===== config.mk =====
export PLATFORM = ihp-sg13g2
export DESIGN_NAME = coproc_cmd_issuer
export DESIGN_NICKNAME = d
export VERILOG_FILES = /design/src/rtl/coproc_pkg.sv /design/src/rtl/sync_bit.sv /design/src/rtl/coproc_cmd_issuer.sv
export SDC_FILE = /design/constraint.sdc
export NUM_CORES = 1
export LEC_CHECK = 0
export BUFFER_PORTS_ARGS = -buffer_cell sg13g2_buf_2
export CAP_MARGIN = 20
export CORE_MARGIN = 20
export CORE_UTILIZATION = 40
export CTS_BUF_LIST = sg13g2_buf_4 sg13g2_buf_8
export DETAILED_ROUTE_END_ITERATION = 10
export PLACE_DENSITY = 0.64
export SYNTH_ARGS = -nofsm -noshare
export SYNTH_HDL_FRONTEND = slang
export SYNTH_SLANG_ARGS = --single-unit

===== constraint.sdc =====
create_clock -name clock -period 5.4 [get_ports clock]
set_input_delay 1.08 -clock clock [delete_from_list [all_inputs] [get_ports clock]]
set_output_delay 1.08 -clock clock [all_outputs]
set_load 0.02 [all_outputs]

===== src/rtl/coproc_pkg.sv =====
// Shared opcodes, widths and issuer state encoding
// for the image coprocessor command path.
package coproc_pkg;

  localparam int ADDR_W = 17;
  localparam int PIX_W  = 8;

  localparam logic [2:0] NOP         = 3'd0;
  localparam logic [2:0] LOAD        = 3'd1;
  localparam logic [2:0] STORE       = 3'd2;
  localparam logic [2:0] ZOOM_IN_VP  = 3'd3;
  localparam logic [2:0] ZOOM_IN_RP  = 3'd4;
  localparam logic [2:0] ZOOM_OUT_MP = 3'd5;
  localparam logic [2:0] ZOOM_OUT_VD = 3'd6;
  localparam logic [2:0] RESET_INST  = 3'd7;

  typedef enum logic [2:0] {
    ST_IDLE,
    ST_SETUP,
    ST_STROBE,
    ST_WAIT_BUSY,
    ST_WAIT_DONE,
    ST_SETTLE,
    ST_RESPOND
  } issuer_state_t;

  // NOP and RESET never pull FLAG_DONE low
  function automatic logic has_busy_phase(
    input logic [2:0] op
  );
    return !(op == NOP || op == RESET_INST);
  endfunction

endpackage


===== src/rtl/sync_bit.sv =====
// Multi-flop synchronizer for one coprocessor
// status bit, with a selectable reset value.
module sync_bit #(
  parameter int   STAGES  = 2,
  parameter logic RST_VAL = 1'b0
) (
  input  logic clock,
  input  logic reset,
  input  logic d,
  output logic q
);

  logic [STAGES-1:0] sr;

  // shift the raw bit through the flop chain
  always_ff @(posedge clock or posedge reset) begin
    if (reset) begin
      sr <= {STAGES{RST_VAL}};
    end else begin
      sr[0] <= d;
      for (int i = 1; i < STAGES; i++) begin
        sr[i] <= sr[i-1];
      end
    end
  end

  assign q = sr[STAGES-1];

endmodule


===== src/rtl/coproc_cmd_issuer.sv =====
// Host-side command issuer: strobes the coprocessor
// bus and tracks the FLAG_DONE busy/done handshake.
module coproc_cmd_issuer
  import coproc_pkg::*;
#(
  parameter int SETUP_CYCLES  = 2,
  parameter int STROBE_CYCLES = 4,
  parameter int SYNC_STAGES   = 2,
  parameter int BUSY_TIMEOUT  = 64,
  parameter int DONE_TIMEOUT  = 1048575,
  parameter int SETTLE_CYCLES = 8
) (
  input  logic              clock,
  input  logic              reset,
  input  logic              req_valid,
  output logic              req_ready,
  input  logic [2:0]        req_opcode,
  input  logic [ADDR_W-1:0] req_addr,
  input  logic [PIX_W-1:0]  req_data,
  output logic              rsp_valid,
  output logic [PIX_W-1:0]  rsp_data,
  output logic              rsp_error,
  output logic              rsp_zoom_max,
  output logic              rsp_zoom_min,
  output logic              rsp_timeout,
  output logic              busy,
  output logic [2:0]        INSTRUCTION,
  output logic [ADDR_W-1:0] MEM_ADDR,
  output logic [PIX_W-1:0]  DATA_IN,
  output logic              ENABLE,
  input  logic              FLAG_DONE,
  input  logic              FLAG_ERROR,
  input  logic              FLAG_ZOOM_MAX,
  input  logic              FLAG_ZOOM_MIN,
  input  logic [PIX_W-1:0]  DATA_OUT
);

  localparam int M0 =
    (SETUP_CYCLES > STROBE_CYCLES) ?
    SETUP_CYCLES : STROBE_CYCLES;
  localparam int M1 =
    (M0 > SETTLE_CYCLES) ? M0 : SETTLE_CYCLES;
  localparam int M2 =
    (M1 > BUSY_TIMEOUT) ? M1 : BUSY_TIMEOUT;
  localparam int M3 =
    (M2 > DONE_TIMEOUT) ? M2 : DONE_TIMEOUT;
  localparam int CNT_W = $clog2(M3 + 1);

  localparam logic [CNT_W-1:0] SETUP_LAST =
    CNT_W'(SETUP_CYCLES - 1);
  localparam logic [CNT_W-1:0] STROBE_LAST =
    CNT_W'(STROBE_CYCLES - 1);
  localparam logic [CNT_W-1:0] SETTLE_LAST =
    CNT_W'(SETTLE_CYCLES - 1);
  localparam logic [CNT_W-1:0] BUSY_LAST =
    CNT_W'(BUSY_TIMEOUT - 1);
  localparam logic [CNT_W-1:0] DONE_LAST =
    CNT_W'(DONE_TIMEOUT - 1);

  issuer_state_t    state;
  logic [CNT_W-1:0] cnt;
  logic [CNT_W-1:0] cnt_inc;
  logic             go_rsp;
  logic             go_to;
  logic             done_s;
  logic             err_s;
  logic             zmax_s;
  logic             zmin_s;

  // done resets high so the bus reads idle
  sync_bit #(
    .STAGES (SYNC_STAGES),
    .RST_VAL(1'b1)
  ) u_sync_done (
    .clock(clock),
    .reset(reset),
    .d    (FLAG_DONE),
    .q    (done_s)
  );

  sync_bit #(
    .STAGES (SYNC_STAGES),
    .RST_VAL(1'b0)
  ) u_sync_err (
    .clock(clock),
    .reset(reset),
    .d    (FLAG_ERROR),
    .q    (err_s)
  );

  sync_bit #(
    .STAGES (SYNC_STAGES),
    .RST_VAL(1'b0)
  ) u_sync_zmax (
    .clock(clock),
    .reset(reset),
    .d    (FLAG_ZOOM_MAX),
    .q    (zmax_s)
  );

  sync_bit #(
    .STAGES (SYNC_STAGES),
    .RST_VAL(1'b0)
  ) u_sync_zmin (
    .clock(clock),
    .reset(reset),
    .d    (FLAG_ZOOM_MIN),
    .q    (zmin_s)
  );

  assign req_ready = (state == ST_IDLE) && done_s;
  assign busy      = (state != ST_IDLE);

  // exit conditions of the waiting states
  always_comb begin
    cnt_inc = (cnt == '1) ? cnt : cnt + 1'b1;
    go_rsp  = 1'b0;
    go_to   = 1'b0;
    unique case (state)
      ST_WAIT_BUSY: begin
        if (done_s && cnt == BUSY_LAST) begin
          go_rsp = 1'b1;
          go_to  = 1'b1;
        end
      end
      ST_WAIT_DONE: begin
        if (done_s) begin
          go_rsp = 1'b1;
        end else if (cnt == DONE_LAST) begin
          go_rsp = 1'b1;
          go_to  = 1'b1;
        end
      end
      ST_SETTLE: go_rsp = (cnt == SETTLE_LAST);
      default: ;
    endcase
  end

  // command sequencer with registered bus outputs
  always_ff @(posedge clock or posedge reset) begin
    if (reset) begin
      state        <= ST_IDLE;
      cnt          <= '0;
      ENABLE       <= 1'b1;
      INSTRUCTION  <= '0;
      MEM_ADDR     <= '0;
      DATA_IN      <= '0;
      rsp_valid    <= 1'b0;
      rsp_data     <= '0;
      rsp_error    <= 1'b0;
      rsp_zoom_max <= 1'b0;
      rsp_zoom_min <= 1'b0;
      rsp_timeout  <= 1'b0;
    end else begin
      rsp_valid <= 1'b0;
      if (go_rsp) begin
        state        <= ST_RESPOND;
        cnt          <= '0;
        rsp_valid    <= 1'b1;
        rsp_data     <= (INSTRUCTION == LOAD) ?
                        DATA_OUT : '0;
        rsp_error    <= err_s;
        rsp_zoom_max <= zmax_s;
        rsp_zoom_min <= zmin_s;
        rsp_timeout  <= go_to;
      end else begin
        unique case (state)
          ST_IDLE: begin
            if (req_valid && req_ready) begin
              INSTRUCTION <= req_opcode;
              MEM_ADDR    <= req_addr;
              DATA_IN     <= req_data;
              cnt         <= '0;
              state       <= ST_SETUP;
            end
          end
          ST_SETUP: begin
            if (cnt == SETUP_LAST) begin
              cnt    <= '0;
              ENABLE <= 1'b0;
              state  <= ST_STROBE;
            end else begin
              cnt <= cnt_inc;
            end
          end
          ST_STROBE: begin
            if (cnt == STROBE_LAST) begin
              cnt    <= '0;
              ENABLE <= 1'b1;
              state  <= has_busy_phase(INSTRUCTION) ?
                        ST_WAIT_BUSY : ST_SETTLE;
            end else begin
              cnt <= cnt_inc;
            end
          end
          ST_WAIT_BUSY: begin
            if (!done_s) begin
              cnt   <= '0;
              state <= ST_WAIT_DONE;
            end else begin
              cnt <= cnt_inc;
            end
          end
          ST_WAIT_DONE: cnt <= cnt_inc;
          ST_SETTLE:    cnt <= cnt_inc;
          ST_RESPOND:   state <= ST_IDLE;
          default:      state <= ST_IDLE;
        endcase
      end
    end
  end

endmodule


==> reports/metrics.yaml, run 1 <==
die_height_um: 164
worstSetupEndpointType: "primary output"
portBuffers: 86
cts_root_buffer: "buf_4"
cp.required_ns: 4.32
cp-start-kind: "flop"
cts_resized: 0
path_max_fanout: 7
place_inst: 424
grtUsageTotal_pct: 6.14
fin_skew_ns: 0.00424
powerDensity_nw_per_um2: 260
avgSynthCellArea_um2: 19.0
via_per_inst: 6.23
status: "finished with violations"
clk_latency_ns: 0.33
stdcell_count: 448
die_area_um2: 27100
grt_pass1_vias: 2921
antenna_found_initial: 0
netlist_instances: 326
violations: "max-fanout violations"
ys_seq_elements: 73
hold_viol_final: 0
synth_cell_types: 28
synth_largest_area_cell: "dfrbpq_1"
min_period_ns: 2.16
cts-hold-fix-buffers: 0
setup-violations-final: 0
grt_setup_unrepaired: "no"
synth-seq-area-share_pct: 57.7
ir_worst_vdd_v: 0.00322
post-route-period-util_pct: 40.1
io_pins: 87
drtIter0Drc: 122
cts_tree: "built"
crit_arrival_ns: 1.08
vias: 2791
nWellTaps: 0
drv_fanout: 1
htree_num_levels: 4
routed_wl_mm: 12.2
fmax_ghz: 0.462
netlist_area_um2: 6200
worst_slew_pin_slew_ns: 0.620
route.detailed.drc: 0
drive_above_1_share_pct: 23.7
fp.dieW_um: 164
crit_type: "flop to primary output"
start_util_pct: 41.2
core_area_um2: 15000
ant_nets: 0
area_delta_synth_final_pct: 20.7
grt_overflow: 0
setup_tns_ns: 0
grt_max_degree: 17
ys_warn_count: 1
synthesis.nets: 369
clk_path_buf_depth: 2
hp-class: "flop to flop"
p_leak_nw: 514
globalplace.congestion: 0.557
maxCapViolations: 0
synth_ff_type: "dfrbpq_1"
first_pass_iters: 4
fin_nets: 486
cts_setup_buffers: 0
synth_top_area_share_pct: 57.7
post_drt_wl_per_cell_um: 27.3
dp_hpwl_mm: 9.56
cts_buffers: 17
slew_headroom_pct: 75.3
slew_violations: 0
clkTransAtPathRegs_ns: 0.03
grt_pass1_wl_mm: 18.5
rows: 32
diodes: 0
clkSinkCount: 73
synth.area.top_cells: "dfrbpq_1, mux2_1, nor3_1, nand2_1, a21oi_1"
## where the power goes
| group | total (mW) | internal [mW] | switching (mW) |
|---|---|---|---|
| logic | 0.548 | 0.237 | 0.311 |
| registers | 1.02 | 0.959 | 0.0661 |
| clock network | 0.369 | 0.227 | 0.142 |
| total | 1.94 | 1.42 | 0.519 |
## metrics by stage
step	cell area [um2]	utilization [%]	hold slack [ns]	worst slack [ns]	power [mW]
finish	7480	49.7	0.194	3.24	1.94
global route	7480	49.7	0.200	3.14	2.04
CTS	7480	49.7	0.194	3.21	1.96
detailed placement	7050	46.9	0.184	3.09	1.59
global placement	7050	46.9	0.184	3.16	1.58
floorplan	6200	-	0.184	2.84	1.38
## worst paths after layout
| check | end | cells past startpoint | slack (ns) | startpoint |
|---|---|---|---|---|
| worst max-delay path | busy | 4 | 3.24 | state[0] |
| worst min-delay path | u_sync_zmax.sr[1] | 0 | 0.19 | u_sync_zmax.sr[0] |
| worst max register to register | cnt[10] | 7 | 3.50 | cnt[17] |
| worst min register to register | u_sync_zmax.sr[1] | 0 | 0.19 | u_sync_zmax.sr[0] |
| max in group asynchronous | cnt[6] | 5 | 3.63 | reset |
| min in group asynchronous | MEM_ADDR[10] | 2 | 0.98 | reset |
## layer usage
layer,global-route usage [%],routed length (um),up-vias
Metal3,10.4,5700,47
Metal1,-,-,1471
Metal2,14.6,6340,1273
Metal5,0,0,-
Metal4,0,180,0
## placed cells by master (no fill, tap or decap), types with 2 or more instances in the layout
cell      count
and4_1        3
buf_2        86
or3_1         3
nor4_1       12
nand3b_1      2
nor2_1       14
and3_1        4
mux2_1       32
nor2b_1       5
inv_1        19
nand2b_1      4
nand2_2       2
nand2_1      30
nor3_1       28
buf_8        16
a22oi_1       4
nand4_1       6
a21o_1        3
and2_1       13
a221oi_1      9
or2_1         4
dfrbpq_1     73
buf_1        27
a21oi_1      21
o21ai_1      12
nand3_1      13
## registers in the layout (all words and copies together), names as in the netlist, 2 cells and up
register	cells
u_sync_zmin.sr	2
INSTRUCTION	3
cnt	20
u_sync_err.sr	2
rsp_data	8
DATA_IN	8
u_sync_zmax.sr	2
state	3
u_sync_done.sr	2
MEM_ADDR	17
## worst max-delay path: stages (launching register included)
cell	delay, ns
dfrbpq_1	0.22
buf_1	0.14
or2_1	0.17
or2_1	0.13
buf_2	0.10
## synthesized netlist by cell type, types with 5 or more instances
cell type and instances:
a21oi_1 21, a221oi_1 9, and2_1 13, buf_1 9, buf_2 5, dfrbpq_1 73
inv_1 12, mux2_1 32, nand2_1 30, nand3_1 13, nand4_1 6, nor2_1 14
nor2b_1 5, nor3_1 28, nor4_1 12, o21ai_1 12
## cells by family after synthesis
group	synth area share, %
and+or+nand+nor	21.4
DFF	57.7
AOI/OAI and AO/OA	8.25
muxes	9.37
xor gates and xnor gates	0.234
buffers and inverters	3.07
## layout make-up
| class | instances | area [um2] |
|---|---|---|
| clock inverters | 7 | 38.1 |
| flip-flops and latches | 73 | 3580 |
| fillers | 864 | 7560 |
| clock buffers | 17 | 392 |
| repair buffers | 113 | 976 |
| inverters | 12 | 65.3 |
| multi-input cells | 226 | 2430 |
Power figures use the tool's default switching activity.
==> inputs of run 2 (changes only) <==
- clock period: 5.4 -> 2.1 ns (I/O delays scaled with it)
==> run 2 against run 1 <==
The flow still finishes with violations (max-fanout violations). Worst setup slack got worse by 2.9 ns. Power rose to 2.6 times the previous value. Final cell count grew 0.89%. Combinational power rose to 2.6 times the previous value. Sequential power grew to 2.6 times the previous value. Worst hold slack got worse by 0.015 ns. Non-clock buffer count grew 4. Critical path type is now flop to flop. Largest power group unchanged.
==> reports/metrics.yaml, run 2 (synthesized netlist as in run 1, its figures left out) <==
drv_fanout: 1  # unchanged
worstSetupEndpointType: "flop"
clk_path_buf_depth: 2  # unchanged
htree_num_levels: 4  # unchanged
nWellTaps: 0  # unchanged
hold_viol_final: 0  # unchanged
design_area_um2: 7510  # +0.41%
top_regs: "cnt x20, MEM_ADDR x17"
slew_violations: 0  # unchanged
powerDensity_nw_per_um2: 667  # +160%
register_area_um2: 3580  # unchanged
cp.required_ns: 2.30  # -2.02 ns
hp-class: "input pin to flop"
post-route-period-util_pct: 82.1
grtUsageTotal_pct: 6.13  # -0.011 points
crit_type: "flop to flop"
route.detailed.drc: 0  # unchanged
p_leak_nw: 513  # -0.13%
fp.dieW_um: 164  # unchanged
cp_common_cell: "nor4_1"
die_area_um2: 27100  # unchanged
crit_path_start: "cnt[11]"
clkSinkCount: 73  # unchanged
fin_nets: 490  # +0.82%
status: "finished with violations"
grt_overflow: 0  # unchanged
ir_worst_vdd_v: 0.0114  # +260%
min_period_ns: 1.72
violations: "max-fanout violations"
drtIter0Drc: 101  # -17%
worst_slew_pin_slew_ns: 0.516  # -0.105 ns
grt_pass1_vias: 3027  # +3.6%
crit_chain: "nor4_1, nand2_1, nor4_1, nor4_2, a21oi_1, buf_1, nor3_1"
cp-start-kind: "flop"
grt_pass1_wl_mm: 18.8  # +1.3%
portBuffers: 86  # unchanged
min_from: "FLAG_ZOOM_MAX"
globalplace.congestion: 0.555  # -0.47%
dpl_cell_area_um2: 7080  # +0.44%
area_delta_synth_final_pct: 21.2
vias: 2798  # +0.25%
cts_setup_buffers: 0  # unchanged
fin_skew_ns: 0.00295  # -0.00129 ns
fmax_ghz: 0.580
drive_above_1_share_pct: 23.7  # about the same
cts-hold-fix-buffers: 0  # unchanged
slowest_stage: "nor4_1"
start_util_pct: 41.2  # unchanged
setup_tns_ns: 0  # unchanged
die_height_um: 164  # unchanged
cts_root_buffer: "buf_4"
core_area_um2: 15000  # unchanged
routed_wl_mm: 12.2  # -0.52%
io_pins: 87  # unchanged
final_common_cell: "buf_2"
crit_arrival_ns: 1.92  # +0.84 ns
cts_buffers: 17  # unchanged
path_max_fanout: 7  # unchanged
r2r_start: "cnt[11]"
fillers: 864  # unchanged
clkTransAtPathRegs_ns: 0.03  # about the same
slew_headroom_pct: 79.4  # +4.2 points
ant_nets: 0  # unchanged
first_pass_iters: 4  # unchanged
grt_setup_unrepaired: "no"
multi_input_area_um2: 2430  # unchanged
maxCapViolations: 0  # unchanged
regMostFlops: "cnt"
dp_hpwl_mm: 9.59  # +0.29%
via_per_inst: 6.19  # -0.64%
post_drt_wl_per_cell_um: 26.9  # -1.4%
antenna_found_initial: 0  # unchanged
cts_tree: "built"
diodes: 0  # unchanged
clk_latency_ns: 0.33  # about the same
setup-violations-final: 0  # unchanged
largest_reg_flops: 20  # unchanged
rows: 32  # unchanged
cts_resized: 0  # unchanged
most-common-layout-cells: "buf_2, dfrbpq_1, mux2_1, nand2_1, buf_1"
grt_max_degree: 17  # unchanged
cpPeakStageDelay_ns: 0.30  # +0.08 ns
[run 2: stage by stage]
step                      total power, mW  utilization [%]  worst slack, ns  hold WS (ns)  instances
after floorplan                      3.54                -            0.201         0.184        326
after global placement               4.08             47.1            0.425         0.185        428
after detailed placement             4.09             47.1            0.414         0.184        428
after CTS                            5.06             49.9            0.388         0.168        452
after global routing                 5.26             49.9            0.214         0.151        452
final                                5.01             49.9            0.376         0.179        452
[run 2: path summary, 6_finish.rpt]
check,to,slack (ns),cells after the start
setup / recovery,cnt[10],0.38,7
hold / removal,u_sync_zmax.sr[0],0.18,1
setup reg to reg,cnt[10],0.38,7
hold reg to reg,u_sync_zmin.sr[1],0.19,0
max in group asynchronous,cnt[13],1.24,4
min in group asynchronous,MEM_ADDR[11],0.33,2
[run 2: power by group]
| part | switching [mW] | total (mW) | internal [mW] |
|---|---|---|---|
| combinational | 0.792 | 1.40 | 0.609 |
| sequential | 0.183 | 2.65 | 2.47 |
| clock | 0.372 | 0.956 | 0.583 |
| total | 1.35 | 5.01 | 3.66 |
[run 2: cell type report]
class	instances	share of cell area, %
Sequential cell	73	47.6
Multi-Input combinational cell	226	32.4
Timing Repair Buffer	117	13.4
Clock buffer	17	5.22
Inverter	12	0.870
Clock inverter	7	0.507
[run 2: metal layers]
| metal | GRT usage [%] | up-vias | routed length [um] |
|---|---|---|---|
| Metal5 | 0 | - | 9 |
| Metal4 | 0 | 2 | 148 |
| Metal3 | 10.8 | 40 | 5720 |
| Metal2 | 14.1 | 1281 | 6280 |
| Metal1 | - | 1475 | - |
[run 2: worst max-delay path, delay by kind of cell (launching register included)]
kind | cells | cell delay [ns]
DFF | 1 | 0.21
buffers and inverters | 1 | 0.21
AOI/OAI and AO/OA | 1 | 0.24
and+or+nand+nor | 5 | 0.93
==> inputs of run 3 (changes only) <==
- PLACE_DENSITY: 0.64 -> 0.67
- clock period: 2.1 -> 1.49 ns (I/O delays scaled with it)
==> run 3 against run 2 <==
Combinational power is 52% higher. Via count is 6.3% higher. Register-to-register slack worse by 0.29 ns. Worst hold slack worse by 0.12 ns. Utilization is 2.2 points higher. Highest routed layer is now Metal4. Clock-buffer cell count stayed put. Cell area is 4.4% higher. Clock skew is 0.0017 ns higher. The flow still finishes with violations (max-fanout violations).
==> reports/metrics.yaml, run 3 (synthesized netlist as in run 1, its figures left out) <==
ant_nets: 0  # unchanged
start_util_pct: 41.2  # unchanged
violations: "max-fanout violations"
rows: 32  # unchanged
post_drt_wl_per_cell_um: 26.2  # -2.4%
fmax_ghz: 0.710  # +22%
route.detailed.drc: 0  # unchanged
maxCapViolations: 0  # unchanged
status: "finished with violations"
final_common_cell: "buf_2"
routed_wl_mm: 12.7  # +4.2%
grt_setup_unrepaired: "yes"
fin_nets: 521  # +6.3%
post-route-period-util_pct: 94.6  # +12 points
slew_violations: 0  # unchanged
first_pass_iters: 4  # unchanged
globalplace.congestion: 0.549  # -1.1%
fp.dieW_um: 164  # unchanged
hold_viol_final: 0  # unchanged
dp_hpwl_mm: 10.1  # +4.9%
diodes: 0  # unchanged
grt_max_degree: 17  # unchanged
holdWs_ns: 0.0574  # -0.121 ns
htree_num_levels: 4  # unchanged
drtIter0Drc: 151  # +50%
ir_worst_vdd_v: 0.0117  # +2.3%
crit_type: "flop to flop"
most-common-layout-cells: "buf_2, dfrbpq_1, buf_1, mux2_1, nand2_1"
die_area_um2: 27100  # unchanged
grtUsageTotal_pct: 6.41  # +0.29 points
nWellTaps: 0  # unchanged
clk_path_buf_depth: 2  # unchanged
cts_buffers: 17  # unchanged
cp_common_cell: "buf_2"
total_power_mw: 7.21  # +44%
die_height_um: 164  # unchanged
drv_fanout: 1  # unchanged
antenna_found_initial: 0  # unchanged
core_area_um2: 15000  # unchanged
worstSetupEndpointType: "flop"
fin_skew_ns: 0.00466  # +0.00171 ns
crit_arrival_ns: 1.62  # -0.30 ns
setup-violations-final: 0  # unchanged
slowest_stage: "dfrbpq_1"
via_per_inst: 6.16  # -0.50%
grt_pass1_vias: 3176  # +4.9%
slew_headroom_pct: 87.6  # +8.2 points
cts-hold-fix-buffers: 0  # unchanged
top_regs: "cnt x20, MEM_ADDR x17"
cpPeakStageDelay_ns: 0.21  # -0.09 ns
path_max_fanout: 8  # +1
crit_chain: "nor4_1, buf_2, nand2_1, nor4_2, nor4_2, buf_2, buf_2, mux2_1"
cp-start-kind: "flop"
powerDensity_nw_per_um2: 919  # +38%
portBuffers: 86  # unchanged
regMostFlops: "cnt"
grt_overflow: 0  # unchanged
io_pins: 87  # unchanged
grt_pass1_wl_mm: 19.8  # +5.4%
cts_tree: "built"
worst_slew_pin_slew_ns: 0.310  # -0.205 ns
p_leak_nw: 500  # -2.5%
vias: 2975  # +6.3%
min_period_ns: 1.41  # -0.315 ns
clkTransAtPathRegs_ns: 0.03  # about the same
fillers: 832  # -3.7%
area_delta_synth_final_pct: 26.6
drive_above_1_share_pct: 26.1  # +2.4 points
clk_latency_ns: 0.33  # about the same
cp.required_ns: 1.70  # -0.60 ns
place_ws_ns: -0.00884  # -0.423 ns
setup_slack_ns: 0.0808  # -0.295 ns
cts_root_buffer: "buf_4"
dpl_cell_area_um2: 7340  # +3.6%
hp-class: "input pin to flop"
design_area_um2: 7840  # +4.4%
clkSinkCount: 73  # unchanged
largest_reg_flops: 20  # unchanged
run 3: timing repair:
| action | CTS | global route |
|---|---|---|
| pin swaps | 0 | 2 |
| endpoints found under the hold margin | 0 | 0 |
| setup buffers | 0 | 2 |
| resized for setup | 1 | 8 |
| setup endpoints to repair | 1 | 31 |
run 3: power by group:
| part | internal [mW] | switching (mW) |
|---|---|---|
| clock | 0.821 | 0.536 |
| sequential | 3.48 | 0.241 |
| combinational | 0.958 | 1.18 |
run 3: per-layer routing:
| layer | up-vias | routed length, um | track usage (%) | share of wire, % |
|---|---|---|---|---|
| Metal1 | 1543 | - | - | - |
| Metal3 | 55 | 5670 | 10.9 | 45 |
| Metal4 | 0 | 291 | 0 | 2.3 |
| Metal5 | - | 0 | 0 | 0 |
| Metal2 | 1377 | 6710 | 15.2 | 53 |
run 3: path summary, 6_finish.rpt:
kind	startpoint	to	slack, ns	cells after the start
worst max-delay path	cnt[8]	rsp_zoom_max	0.08	8
worst min-delay path	FLAG_ZOOM_MIN	u_sync_zmin.sr[0]	0.06	1
worst max register to register	cnt[8]	rsp_zoom_max	0.08	8
worst min register to register	u_sync_done.sr[0]	u_sync_done.sr[1]	0.19	0
max in group asynchronous	reset	MEM_ADDR[5]	0.83	4
min in group asynchronous	reset	cnt[1]	0.35	3
run 3: through the flow:
step | cells | utilization, % | setup TNS (ns)
after global placement | 457 | 48.8 | 0
final | 483 | 52.2 | 0
after CTS | 481 | 51.7 | 0
after detailed placement | 457 | 48.8 | -0.00884
after global routing | 483 | 52.2 | -0.0600
after floorplan | 326 | - | 0
run 3: cell type report:
cell class | instances | area (um2) | area share [%]
Inverter | 12 | 67.1 | 0.856
Multi-Input combinational cell | 226 | 2490 | 31.8
Clock buffer | 17 | 392 | 5.00
Sequential cell | 73 | 3580 | 45.6
Clock inverter | 7 | 38.1 | 0.486
Timing Repair Buffer | 148 | 1280 | 16.3
run 3: critical path, delay by kind of cell, from the launching register on:
family	cells	cell delay, ns
and+or+nand+nor	4	0.55
DFF	1	0.21
buffers and inverters	3	0.39
muxes	1	0.14
